## src/rtl/fetch_stage_ctrl.sv

```systemverilog
// fetch_stage_ctrl -- IF-stage front-end sequencer.
// Owns the fetch PC and gates the instruction-memory read, the IF/ID load and
// the IF/ID flush. It reacts to back-end stalls, redirects and the decoded
// stop flag, and parks in HALT once the back end has drained.
//
// Ports:
//   clk, rstn        clock (rising edge), asynchronous active-low reset
//   backend_stall    back end cannot accept an instruction this cycle
//   redirect_valid   redirect request, with target redirect_pc
//   stop_det         stop flag currently held in IF/ID
//   pipe_empty       all back-end structures empty
//   pc_out           current fetch address (registered)
//   fetch_en         instruction-memory read enable
//   ifid_we          IF/ID load enable
//   ifid_flush       clear IF/ID contents
//   halted           core halted
//   stall_cnt        saturating count of cycles spent in STALL
module fetch_stage_ctrl #(
   parameter int                   PC_WIDTH     = 32,
   parameter logic [PC_WIDTH-1:0]  RESET_PC     = '0,
   parameter int                   FLUSH_CYCLES = 1
) (
   input  logic                clk,
   input  logic                rstn,
   input  logic                backend_stall,
   input  logic                redirect_valid,
   input  logic [PC_WIDTH-1:0] redirect_pc,
   input  logic                stop_det,
   input  logic                pipe_empty,
   output logic [PC_WIDTH-1:0] pc_out,
   output logic                fetch_en,
   output logic                ifid_we,
   output logic                ifid_flush,
   output logic                halted,
   output logic [15:0]         stall_cnt
);

   typedef enum logic [2:0] {
      IDLE  = 3'd0,
      RUN   = 3'd1,
      STALL = 3'd2,
      FLUSH = 3'd3,
      DRAIN = 3'd4,
      HALT  = 3'd5
   } state_t;

   localparam logic [3:0] FLUSH_LOAD = 4'(FLUSH_CYCLES - 1);

   state_t     state;
   logic [3:0] flush_cnt;
   logic       fire;
   logic       redir_take;

   // Redirects are only honoured once the sequencer is live and not halted.
   always_comb begin
      redir_take = 1'b0;
      fire       = 1'b0;
      redir_take = redirect_valid & (state != HALT) & (state != IDLE);
      fire       = (state == RUN) & ~redirect_valid & ~stop_det & ~backend_stall;
   end

   assign fetch_en   = fire;
   assign ifid_we    = fire;
   assign ifid_flush = redir_take | (state == FLUSH);
   assign halted     = (state == HALT);

   always_ff @(posedge clk or negedge rstn) begin
      if (!rstn) begin
         state     <= IDLE;
         pc_out    <= RESET_PC;
         flush_cnt <= '0;
         stall_cnt <= '0;
      end else begin
         if (state == STALL && stall_cnt != 16'hFFFF)
            stall_cnt <= stall_cnt + 16'd1;

         if (fire)
            pc_out <= pc_out + PC_WIDTH'(4);

         if (redir_take) begin
            // Latest redirect wins, including one arriving during FLUSH.
            pc_out    <= redirect_pc;
            flush_cnt <= FLUSH_LOAD;
            state     <= FLUSH;
         end else begin
            case (state)
               IDLE:  state <= RUN;
               RUN: begin
                  if (stop_det)           state <= DRAIN;
                  else if (backend_stall) state <= STALL;
               end
               STALL: begin
                  // Leaving STALL costs the current cycle as a restart bubble.
                  if (stop_det)            state <= DRAIN;
                  else if (!backend_stall) state <= RUN;
               end
               FLUSH: begin
                  if (flush_cnt == 4'd0) state <= RUN;
                  else                   flush_cnt <= flush_cnt - 4'd1;
               end
               DRAIN: begin
                  if (pipe_empty) state <= HALT;
               end
               default: state <= state;
            endcase
         end
      end
   end

endmodule

```

## config.mk

```make
export PLATFORM = asap7
export DESIGN_NAME = fetch_stage_ctrl
export DESIGN_NICKNAME = d
export VERILOG_FILES = /design/src/rtl/fetch_stage_ctrl.sv
export SDC_FILE = /design/constraint.sdc
export NUM_CORES = 1
export LEC_CHECK = 0
export BUFFER_PORTS_ARGS = -buffer_cell BUFx2_ASAP7_75t_R
export CORE_ASPECT_RATIO = 2
export CORE_MARGIN = 1
export CORE_UTILIZATION = 50
export CORNER = TC
export CTS_BUF_LIST = BUFx16f_ASAP7_75t_R
export DETAILED_ROUTE_END_ITERATION = 10
export PLACE_DENSITY = 0.86
export SETUP_SLACK_MARGIN = 15.0
export SKIP_CTS_REPAIR_TIMING = 1
export SYNTH_ARGS = -nofsm -noshare
export SYNTH_HDL_FRONTEND = slang
export SYNTH_SLANG_ARGS = --single-unit
```

## constraint.sdc

```tcl
# times in ps, capacitances in fF
create_clock -name clk -period 560 [get_ports clk]
set_input_delay 56 -clock clk [delete_from_list [all_inputs] [get_ports clk]]
set_output_delay 56 -clock clk [all_outputs]
set_load 3 [all_outputs]
```

==> results of run 1 <==
## cells in the mapped netlist, drive strengths merged, types with 2 or more instances
| cell type | n | area (µm²) |
|---|---|---|
| NOR2 | 13 | 1.14 |
| AND3 | 16 | 1.40 |
| NAND3 | 2 | 0.321 |
| AOI211 | 2 | 0.350 |
| OR5 | 8 | 0.933 |
| AO221 | 3 | 0.437 |
| INV | 63 | 2.80 |
| AND4 | 3 | 0.306 |
| OA211 | 10 | 1.17 |
| XNOR2 | 13 | 2.08 |
| AO21 | 25 | 2.19 |
| AOI21 | 6 | 0.700 |
| DFFASRHQN | 55 | 20.8 |
| AO32 | 7 | 0.816 |
| AO31 | 5 | 1.17 |
| AND2 | 16 | 1.40 |
| AND5 | 4 | 0.467 |
| NOR3 | 3 | 0.481 |
| NAND2 | 3 | 0.262 |
| OR2 | 14 | 1.22 |
| OA21 | 5 | 0.510 |
| OR4 | 26 | 2.67 |
| OAI21 | 13 | 1.52 |
| OR3 | 37 | 3.25 |
| OA222 | 2 | 0.350 |
| AO22 | 4 | 0.525 |
| BUF | 22 | 1.84 |
## cell type report
class | instances | area, µm²
fill | 558 | 36.7
multi-input combinational | 242 | 26.0
sequential | 55 | 20.8
timing repair buffer | 90 | 6.58
tap | 104 | 3.03
inverter | 63 | 2.80
tie | 55 | 2.41
clock buffer | 5 | 1.60
clock inverter | 3 | 0.160
## metal layers
layer / vias up / GRT usage
M7: - / 0
M6: 0 / 0
M5: 0 / 0.0358
M4: 56 / 0.0222
M3: 302 / 0.237
M2: 2272 / 0.165
M1: 1548 / -
## cells by family after synthesis
family	count (synthesis)
AO/OA/AOI/OAI	83
XOR/XNOR	14
buffers and inverters	85
flip-flops	55
other	1
AND/OR/NAND/NOR	145
## metrics by stage
step / cells / total power, W
after floorplan: 437 / 0.000437
after global placement: 609 / 0.000495
after detailed placement: 609 / 0.000500
after CTS: 617 / 0.000605
after global routing: 617 / 0.000623
final: 617 / 0.000606
## state kept, by name (all words and copies together), names as in the netlist
| register | cells |
|---|---|
| pc_out | 32 |
| stall_cnt | 16 |
| state | 3 |
| flush_cnt | 4 |
## critical path: stages, from the launching register on
cell         delay, ps
DFFASRHQNx1         92
XNOR2x2             49
AO21x1              83
BUFx3               58
NAND2x1             21
BUFx2               26
## power by group
part           internal (W)  switching, W
Combinational      0.000129      0.000151
Clock             0.0000630     0.0000426
Sequential         0.000158     0.0000620
Total              0.000350      0.000256
## worst max-delay path by stage
stage | startpoint | endpoint | slack (ps) | depth (start not counted)
floorplan | state[0] | ifid_we | 242 | 7
global placement | state[0] | ifid_flush | 184 | 5
detailed placement | state[0] | ifid_flush | 180 | 5
CTS | state[0] | ifid_flush | 134 | 5
global route | state[0] | ifid_flush | 120 | 5
finish | state[0] | ifid_flush | 131 | 5
==> results.txt, run 1 <==
Clk buf depth -> 2
Grt total ovfl -> 0
Clock sink total -> 55
Pleak -> 42.7 nW
Routed length on M3 -> 689 µm
# H-tree levels -> 2
Fin nets -> 550
Max-cap violation count -> 0
PortBufs -> 89
Worst slew pin tran -> 252 ps
R2R cell count -> 6
Post-synthesis compound-gate area fraction -> 0.192
Dpl ws -> 180 ps
TNS Setup -> 0 ps
Placed wire-length estimate -> 921 µm
R2r startpoint -> state[0]
R2R Setup Slk -> 186 ps
WL per Instance -> 1.93 µm
DRC viols -> 0
Critical path class -> flop to output pin
Max VDD drop -> 3.45 mV
Worst hold slack -> 36.5 ps
Syn. warnings -> 1
Routed wl M4 -> 96 µm
Hold Startpoint -> redirect_pc[2]
Vias per Instance -> 6.77
Reg clk slew, reported paths -> 13 ps
Largest net degree at the start of global routing -> 56
Setup ws final -> 131 ps
Num CTS Buffers -> 5
Largest family of logic cells by synthesized area -> simple AND/OR/NAND/NOR gates
Layout cell share with drive strength beyond 1 -> 0.327
Xor and xnor area share after synthesis -> 0.0436
Max layer used -> M5
Max Slew Vio Count -> 0
Tcrit/Tclk final -> 0.767
Drt total wl -> 1190 µm
Worst Hold Depth -> 2
Starting Density -> 0.515
Worst r2r dst -> pc_out[16]
Crit-path max FO -> 21
Pre-antenna DRT Iters -> 3
GP Congestion -> 0.574
Netlist cell types -> 36
Top_reg_cell synth -> DFFASRHQNx1
Post-synthesis cell count -> 383
Wire length on M2 -> 348 µm
# IOs -> 90
Antenna Cells -> 0
Commonest non-fill, non-tap cell in the layout -> BUFx2
Crit start category -> flop
Die H -> 16.4 µm
Vias in the first global route -> 3996
First-pass GRT wire length -> 1860 µm
Post-synth ARST share -> 1.00
Final antenna-violating net count -> 0
Post-synthesis adder-cell area fraction -> 0
Clock latency on the worst-skew pair -> 42 ps
Outcome -> finished, final reports clean
F_max -> 2330 MHz
Mapped cell area -> 51.5 µm²
Mean post-synth cell area -> 0.134 µm²
CTS tree -> done
Seq cells post-synth -> 55
Total GRT Usage -> 0.0959
Final Hold Fails -> 0
Worst EP arrival -> 373 ps
Die width -> 9.18 µm
Final Cell Area -> 63.4 µm²
Skew final -> 3.09 ps
Max-slew headroom -> 0.212
Hold Path End -> pc_out[2]
Hold crit path type -> input pin to flop
Simple-gate share of the synthesized area -> 0.269
# setup viols final -> 0
Final core utilization -> 0.633
Die footprint -> 150 µm²
Violation count after the first detailed-routing iteration -> 57
Total power per unit cell area -> 9550 nW/µm²
Post-layout min period -> 429 ps
Area growth from synthesis to layout -> 23.1%
Most frequent cells in the layout -> 89 x BUFx2, 61 x INVx1, 55 x DFFASRHQNx1, 55 x TIEHIx1, 36 x OR3x1
Worst Path Required -> 504 ps
Area post-placement -> 61.6 µm²
Root buffer cell -> BUFx16f
# rows -> 52
Core area -> 100 µm²
Sequential share of the synthesized area -> 0.405
RSZ-0062 raised after global routing -> no
Routed via count -> 4178
Worst setup EP type -> output pin
Power figures use the tool's default switching activity.
==> run 2: changes to the inputs <==
Clock period 560 ps to 440 ps, I/O delays scaled along.
==> results.txt, run 2 (synthesis gave the netlist of run 1 again) <==
Outcome -> finished, final reports clean
Crit start category -> flop
RSZ-0062 raised after global routing -> no
Die width -> 9.18 µm
Clk buf depth -> 2
Max Slew Vio Count -> 0
CP max-delay cell -> DFFASRHQNx1
Vias per Instance -> 6.84
Hold crit path type -> input pin to flop
CP bufs+invs -> 3
Most frequent cells in the layout -> 89 x BUFx2, 61 x INVx1, 55 x DFFASRHQNx1, 55 x TIEHIx1, 36 x OR3x1
Clock sink total -> 55
Top cell by count, worst path -> INVx2
Max incr delay on CP -> 93 ps
Critical path class -> flop to output pin
Crit path cell chain -> INVx2 -> AND5x1 -> NAND2x1 -> INVx2 -> BUFx2
Commonest non-fill, non-tap cell in the layout -> BUFx2
R2R cell count -> 6
Area growth from synthesis to layout -> 23.5%
PortBufs -> 89
Worst Path Required -> 396 ps
Crit-path max FO -> 25
Worst setup EP type -> output pin
Final antenna-violating net count -> 0
Die H -> 16.4 µm
# H-tree levels -> 2
Violation count after the first detailed-routing iteration -> 113
CTS tree -> done
Max reg flops -> 32
First-pass GRT wire length -> 1960 µm
Tcrit/Tclk final -> 0.927
TNS Setup -> 0 ps
DRC viols -> 0
Skew final -> 2.90 ps
Dpl ws -> 75.0 ps
Worst EP arrival -> 364 ps
# IOs -> 90
Fin nets -> 552
Delay-heaviest family, CP -> buffers and inverters
Grt total ovfl -> 0
Root buffer cell -> BUFx16f
Max-cap violation count -> 0
Pre-antenna DRT Iters -> 4
Clock share of power -> 0.172
Worst slew pin tran -> 242 ps
Layout cell share with drive strength beyond 1 -> 0.329
Worst Hold Depth -> 2
Max-slew headroom -> 0.243
Stages on worst setup path -> 5
GP Congestion -> 0.569
# setup viols final -> 0
Combinational Power Share -> 0.465
WL per Instance -> 1.97 µm
Die footprint -> 150 µm²
Routed via count -> 4227
F_max -> 2450 MHz
R2R Setup Slk -> 67 ps
Placed wire-length estimate -> 956 µm
Clock latency on the worst-skew pair -> 42 ps
Switching Share -> 0.423
Final Hold Fails -> 0
Starting Density -> 0.515
Setup ws final -> 32.1 ps
Total GRT Usage -> 0.101
Largest net degree at the start of global routing -> 56
Max VDD drop -> 3.02 mV
# rows -> 52
Pleak -> 43.0 nW
Num CTS Buffers -> 5
Vias in the first global route -> 4207
Total power per unit cell area -> 12200 nW/µm²
Largest regs -> pc_out (32), stall_cnt (16), flush_cnt (4)
Cell Int Power -> 0.000447 W
Sequential power share -> 0.363
Biggest register -> pc_out
Sw power -> 0.000329 W
Reg clk slew, reported paths -> 12 ps
Post-layout min period -> 408 ps
Antenna Cells -> 0
Core area -> 100 µm²
Drt total wl -> 1220 µm
## run 2: changes by cell type in the layout (fill, tap and decap cells not counted), sizes merged
cell | previous run | this run
BUF | 95 | 97
INV | 66 | 65
## run 2: path summary, 6_finish.rpt
kind                                  from      endpoint
setup / recovery                  state[0]       ifid_we
hold / removal             redirect_pc[13]    pc_out[13]
setup reg to reg                  state[0]    pc_out[16]
hold reg to reg               flush_cnt[3]  flush_cnt[3]
max in group asynchronous             rstn    pc_out[14]
min in group asynchronous             rstn  stall_cnt[4]
## run 2: power by group through the flow
| stage | clock, W | sequential (W) | combinational (W) |
|---|---|---|---|
| final | 0.000134 | 0.000281 | 0.000361 |
| after global routing | 0.000138 | 0.000285 | 0.000375 |
| after CTS | 0.000134 | 0.000280 | 0.000361 |
| after detailed placement | 0 | 0.000282 | 0.000360 |
| after global placement | 0 | 0.000279 | 0.000355 |
| after floorplan | 0 | 0.000250 | 0.000305 |
## run 2: layout make-up
cell class,instances,area [µm²]
multi-input combinational,242,26.0
inverter,63,2.80
sequential,55,20.8
fill,570,36.5
clock inverter,2,0.117
timing repair buffer,92,6.81
tie,55,2.41
tap,104,3.03
clock buffer,5,1.60
## run 2: through the flow
stage | hold slack [ps] | std cells | area (µm²) | total power, W | util
finish | 25.0 | 618 | 63.6 | 0.000776 | 0.635
CTS | 23.9 | 618 | 63.6 | 0.000775 | 0.635
floorplan | 22.8 | 437 | 53.9 | 0.000556 | -
detailed placement | 61.9 | 611 | 61.9 | 0.000642 | 0.618
global placement | 61.5 | 611 | 61.9 | 0.000634 | 0.618
global route | 24.7 | 618 | 63.6 | 0.000799 | 0.635
## run 2: layer usage
| metal | GRT usage | wire length [µm] | vias to the layer above |
|---|---|---|---|
| M3 | 0.246 | 697 | 310 |
| M7 | 0 | 0 | - |
| M4 | 0.0256 | 109 | 64 |
| M1 | - | - | 1551 |
| M6 | 0 | 0 | 0 |
| M2 | 0.177 | 347 | 2302 |
| M5 | 0.0361 | 65 | 0 |
==> run 3: changes to the inputs <==
Settings changed: ABC_AREA set to 1, SLEW_MARGIN set to 5.
==> results.txt, run 3 <==
GP Congestion -> 0.547
Hold crit path type -> input pin to flop
Drt total wl -> 1170 µm
Sequential power share -> 0.314
Total power -> 0.000898 W
Final core utilization -> 0.626
Starting Density -> 0.509
Critical path class -> flop to output pin
Worst EP arrival -> 339 ps
Routed via count -> 4241
Max reg flops -> 32
Clock sink total -> 55
Seq cells post-synth -> 55
F_max -> 2610 MHz
Core area -> 114 µm²
Reg clk slew, reported paths -> 14 ps
Die width -> 9.62 µm
Syn. warnings -> 1
Layout cell share with drive strength beyond 1 -> 0.271
Combinational Power Share -> 0.522
Root buffer cell -> BUFx16f
Top_reg_cell synth -> DFFASRHQNx1
Area contributors post-synth -> DFFASRHQNx1 36%, NAND2x1 10%, NOR2x1 9.0%, OAI21x1 7.8%, AOI22x1 5.3%
Sequential share of the synthesized area -> 0.359
Largest regs -> pc_out (32), stall_cnt (16), flush_cnt (4)
Final Hold Fails -> 0
Worst setup EP type -> output pin
Crit path cell chain -> INVx2 -> AND3x1 -> NOR2x2 -> INVx3 -> NAND2x1 -> BUFx2
R2R Setup Slk -> 79 ps
Pleak -> 47.4 nW
R2R cell count -> 8
Clk buf depth -> 2
Total power per unit cell area -> 12600 nW/µm²
Num CTS Buffers -> 5
Placed wire-length estimate -> 929 µm
Vias in the first global route -> 4184
Post-synthesis cell count -> 448
Switching Share -> 0.474
First-pass GRT wire length -> 1930 µm
Yosys top cell area share -> 0.359
Worst Hold Depth -> 3
Mean post-synth cell area -> 0.130 µm²
Total GRT Usage -> 0.0894
Largest net degree at the start of global routing -> 34
Outcome -> finished, final reports clean
Post-layout min period -> 383 ps
Violation count after the first detailed-routing iteration -> 48
Commonest non-fill, non-tap cell in the layout -> BUFx2
Netlist cell types -> 31
Grt total ovfl -> 0
Post-synth ARST share -> 1.00
Worst slew pin tran -> 202 ps
Antenna Cells -> 0
Die H -> 17.2 µm
# rows -> 56
Tcrit/Tclk final -> 0.870
Worst hold slack -> 22.6 ps
RSZ-0062 raised after global routing -> no
Fin nets -> 627
# H-tree levels -> 2
# setup viols final -> 0
Dpl ws -> 78.0 ps
Clock share of power -> 0.164
# IOs -> 90
Final antenna-violating net count -> 0
Mapped cell area -> 58.1 µm²
Max Slew Vio Count -> 0
WL per Instance -> 1.66 µm
Clock latency on the worst-skew pair -> 42 ps
CP max-delay cell -> DFFASRHQNx1
Max incr delay on CP -> 71 ps
Most frequent cells in the layout -> 89 x BUFx2, 69 x NAND2x1, 66 x INVx1
Die footprint -> 166 µm²
Max-slew headroom -> 0.370
Area growth from synthesis to layout -> 23.1%
DRC viols -> 0
TNS Setup -> 0 ps
Crit-path max FO -> 19
Max-cap violation count -> 0
Skew final -> 3.21 ps
CTS tree -> done
Area leader, netlist -> DFFASRHQNx1
Vias per Instance -> 6.04
Setup ws final -> 57.4 ps
Most frequent cells after synthesis -> 69 x NAND2x1, 66 x INVx1, 60 x NOR2x1, 55 x DFFASRHQNx1, 39 x OAI21x1
Biggest register -> pc_out
Pre-antenna DRT Iters -> 4
PortBufs -> 89
Max VDD drop -> 3.98 mV
Most frequent cell after synthesis -> NAND2x1
Sw power -> 0.000426 W
Cell Int Power -> 0.000472 W
Crit start category -> flop
Worst Path Required -> 396 ps
## run 3: cell types whose count changed in the layout (fill, tap and decap cells not counted), sizes merged, moves of 8 or more
cell   change
AOI21      +8
INV       +14
OA211      -9
AO21      -14
OAI21     +26
XOR2      +11
NOR2      +54
OR3       -27
NAND2     +68
OR5        -8
OR4       -25
XNOR2     -12
OR2       -10
AOI22     +21
## run 3: layer usage
layer / share of wire / routed length (µm) / vias up / track usage
M1: - / - / 1640 / -
M2: 0.33 / 385 / 2300 / 0.197
M3: 0.51 / 596 / 264 / 0.187
M4: 0.12 / 141 / 37 / 0.0264
M5: 0.036 / 42 / 0 / 0.0267
M6: 0 / 0 / 0 / 0
M7: 0 / 0 / - / 0
## run 3: path summary, 6_finish.rpt
kind                                 start       endpoint
min                        redirect_pc[12]     pc_out[12]
min in group asynchronous             rstn     pc_out[26]
max                               state[2]     ifid_flush
max reg2reg                       state[2]       state[0]
max in group asynchronous             rstn  stall_cnt[13]
min reg2reg                  stall_cnt[15]  stall_cnt[15]
## run 3: layout make-up
type | instances | area [µm²]
fillers | 614 | 42.7
clock buffers | 5 | 1.60
multi-input cells | 302 | 32.4
repair buffers | 93 | 6.90
clock inverters | 3 | 0.539
tie cells | 55 | 2.41
flip-flops and latches | 55 | 20.8
well taps | 112 | 3.27
inverters | 77 | 3.63
## run 3: power groups by stage
stage,clock [W],combinational [W],sequential (W)
final,0.000148,0.000469,0.000282
after floorplan,0,0.000385,0.000275
after CTS,0.000149,0.000471,0.000283
after detailed placement,0,0.000469,0.000285
after global placement,0,0.000463,0.000284
after global routing,0.000152,0.000494,0.000287
## run 3: kinds of logic (layout without fill, tap and decap cells)
logic type / count (synthesis) / in the layout / synth area share
compound gates: 95 / 95 / 0.201
simple gates: 194 / 194 / 0.320
xor+xnor: 13 / 13 / 0.0359
flops: 55 / 55 / 0.359
buf+inv: 90 / 178 / 0.0838
other cells: 1 / 55 / 0.000752
## run 3: per-stage QoR
stage               cell area, µm²  std cells
detailed placement            69.4        694
CTS                           71.6        702
finish                        71.6        702
floorplan                     60.5        502
global route                  71.6        702
global placement              69.4        694
## run 3: worst max-delay path, delay by kind of cell, from the launching register on
| kind | cells | cell delay (ps) |
|---|---|---|
| buffers and inverters | 3 | 108 |
| flip-flops | 1 | 71 |
| AND/OR/NAND/NOR | 3 | 113 |
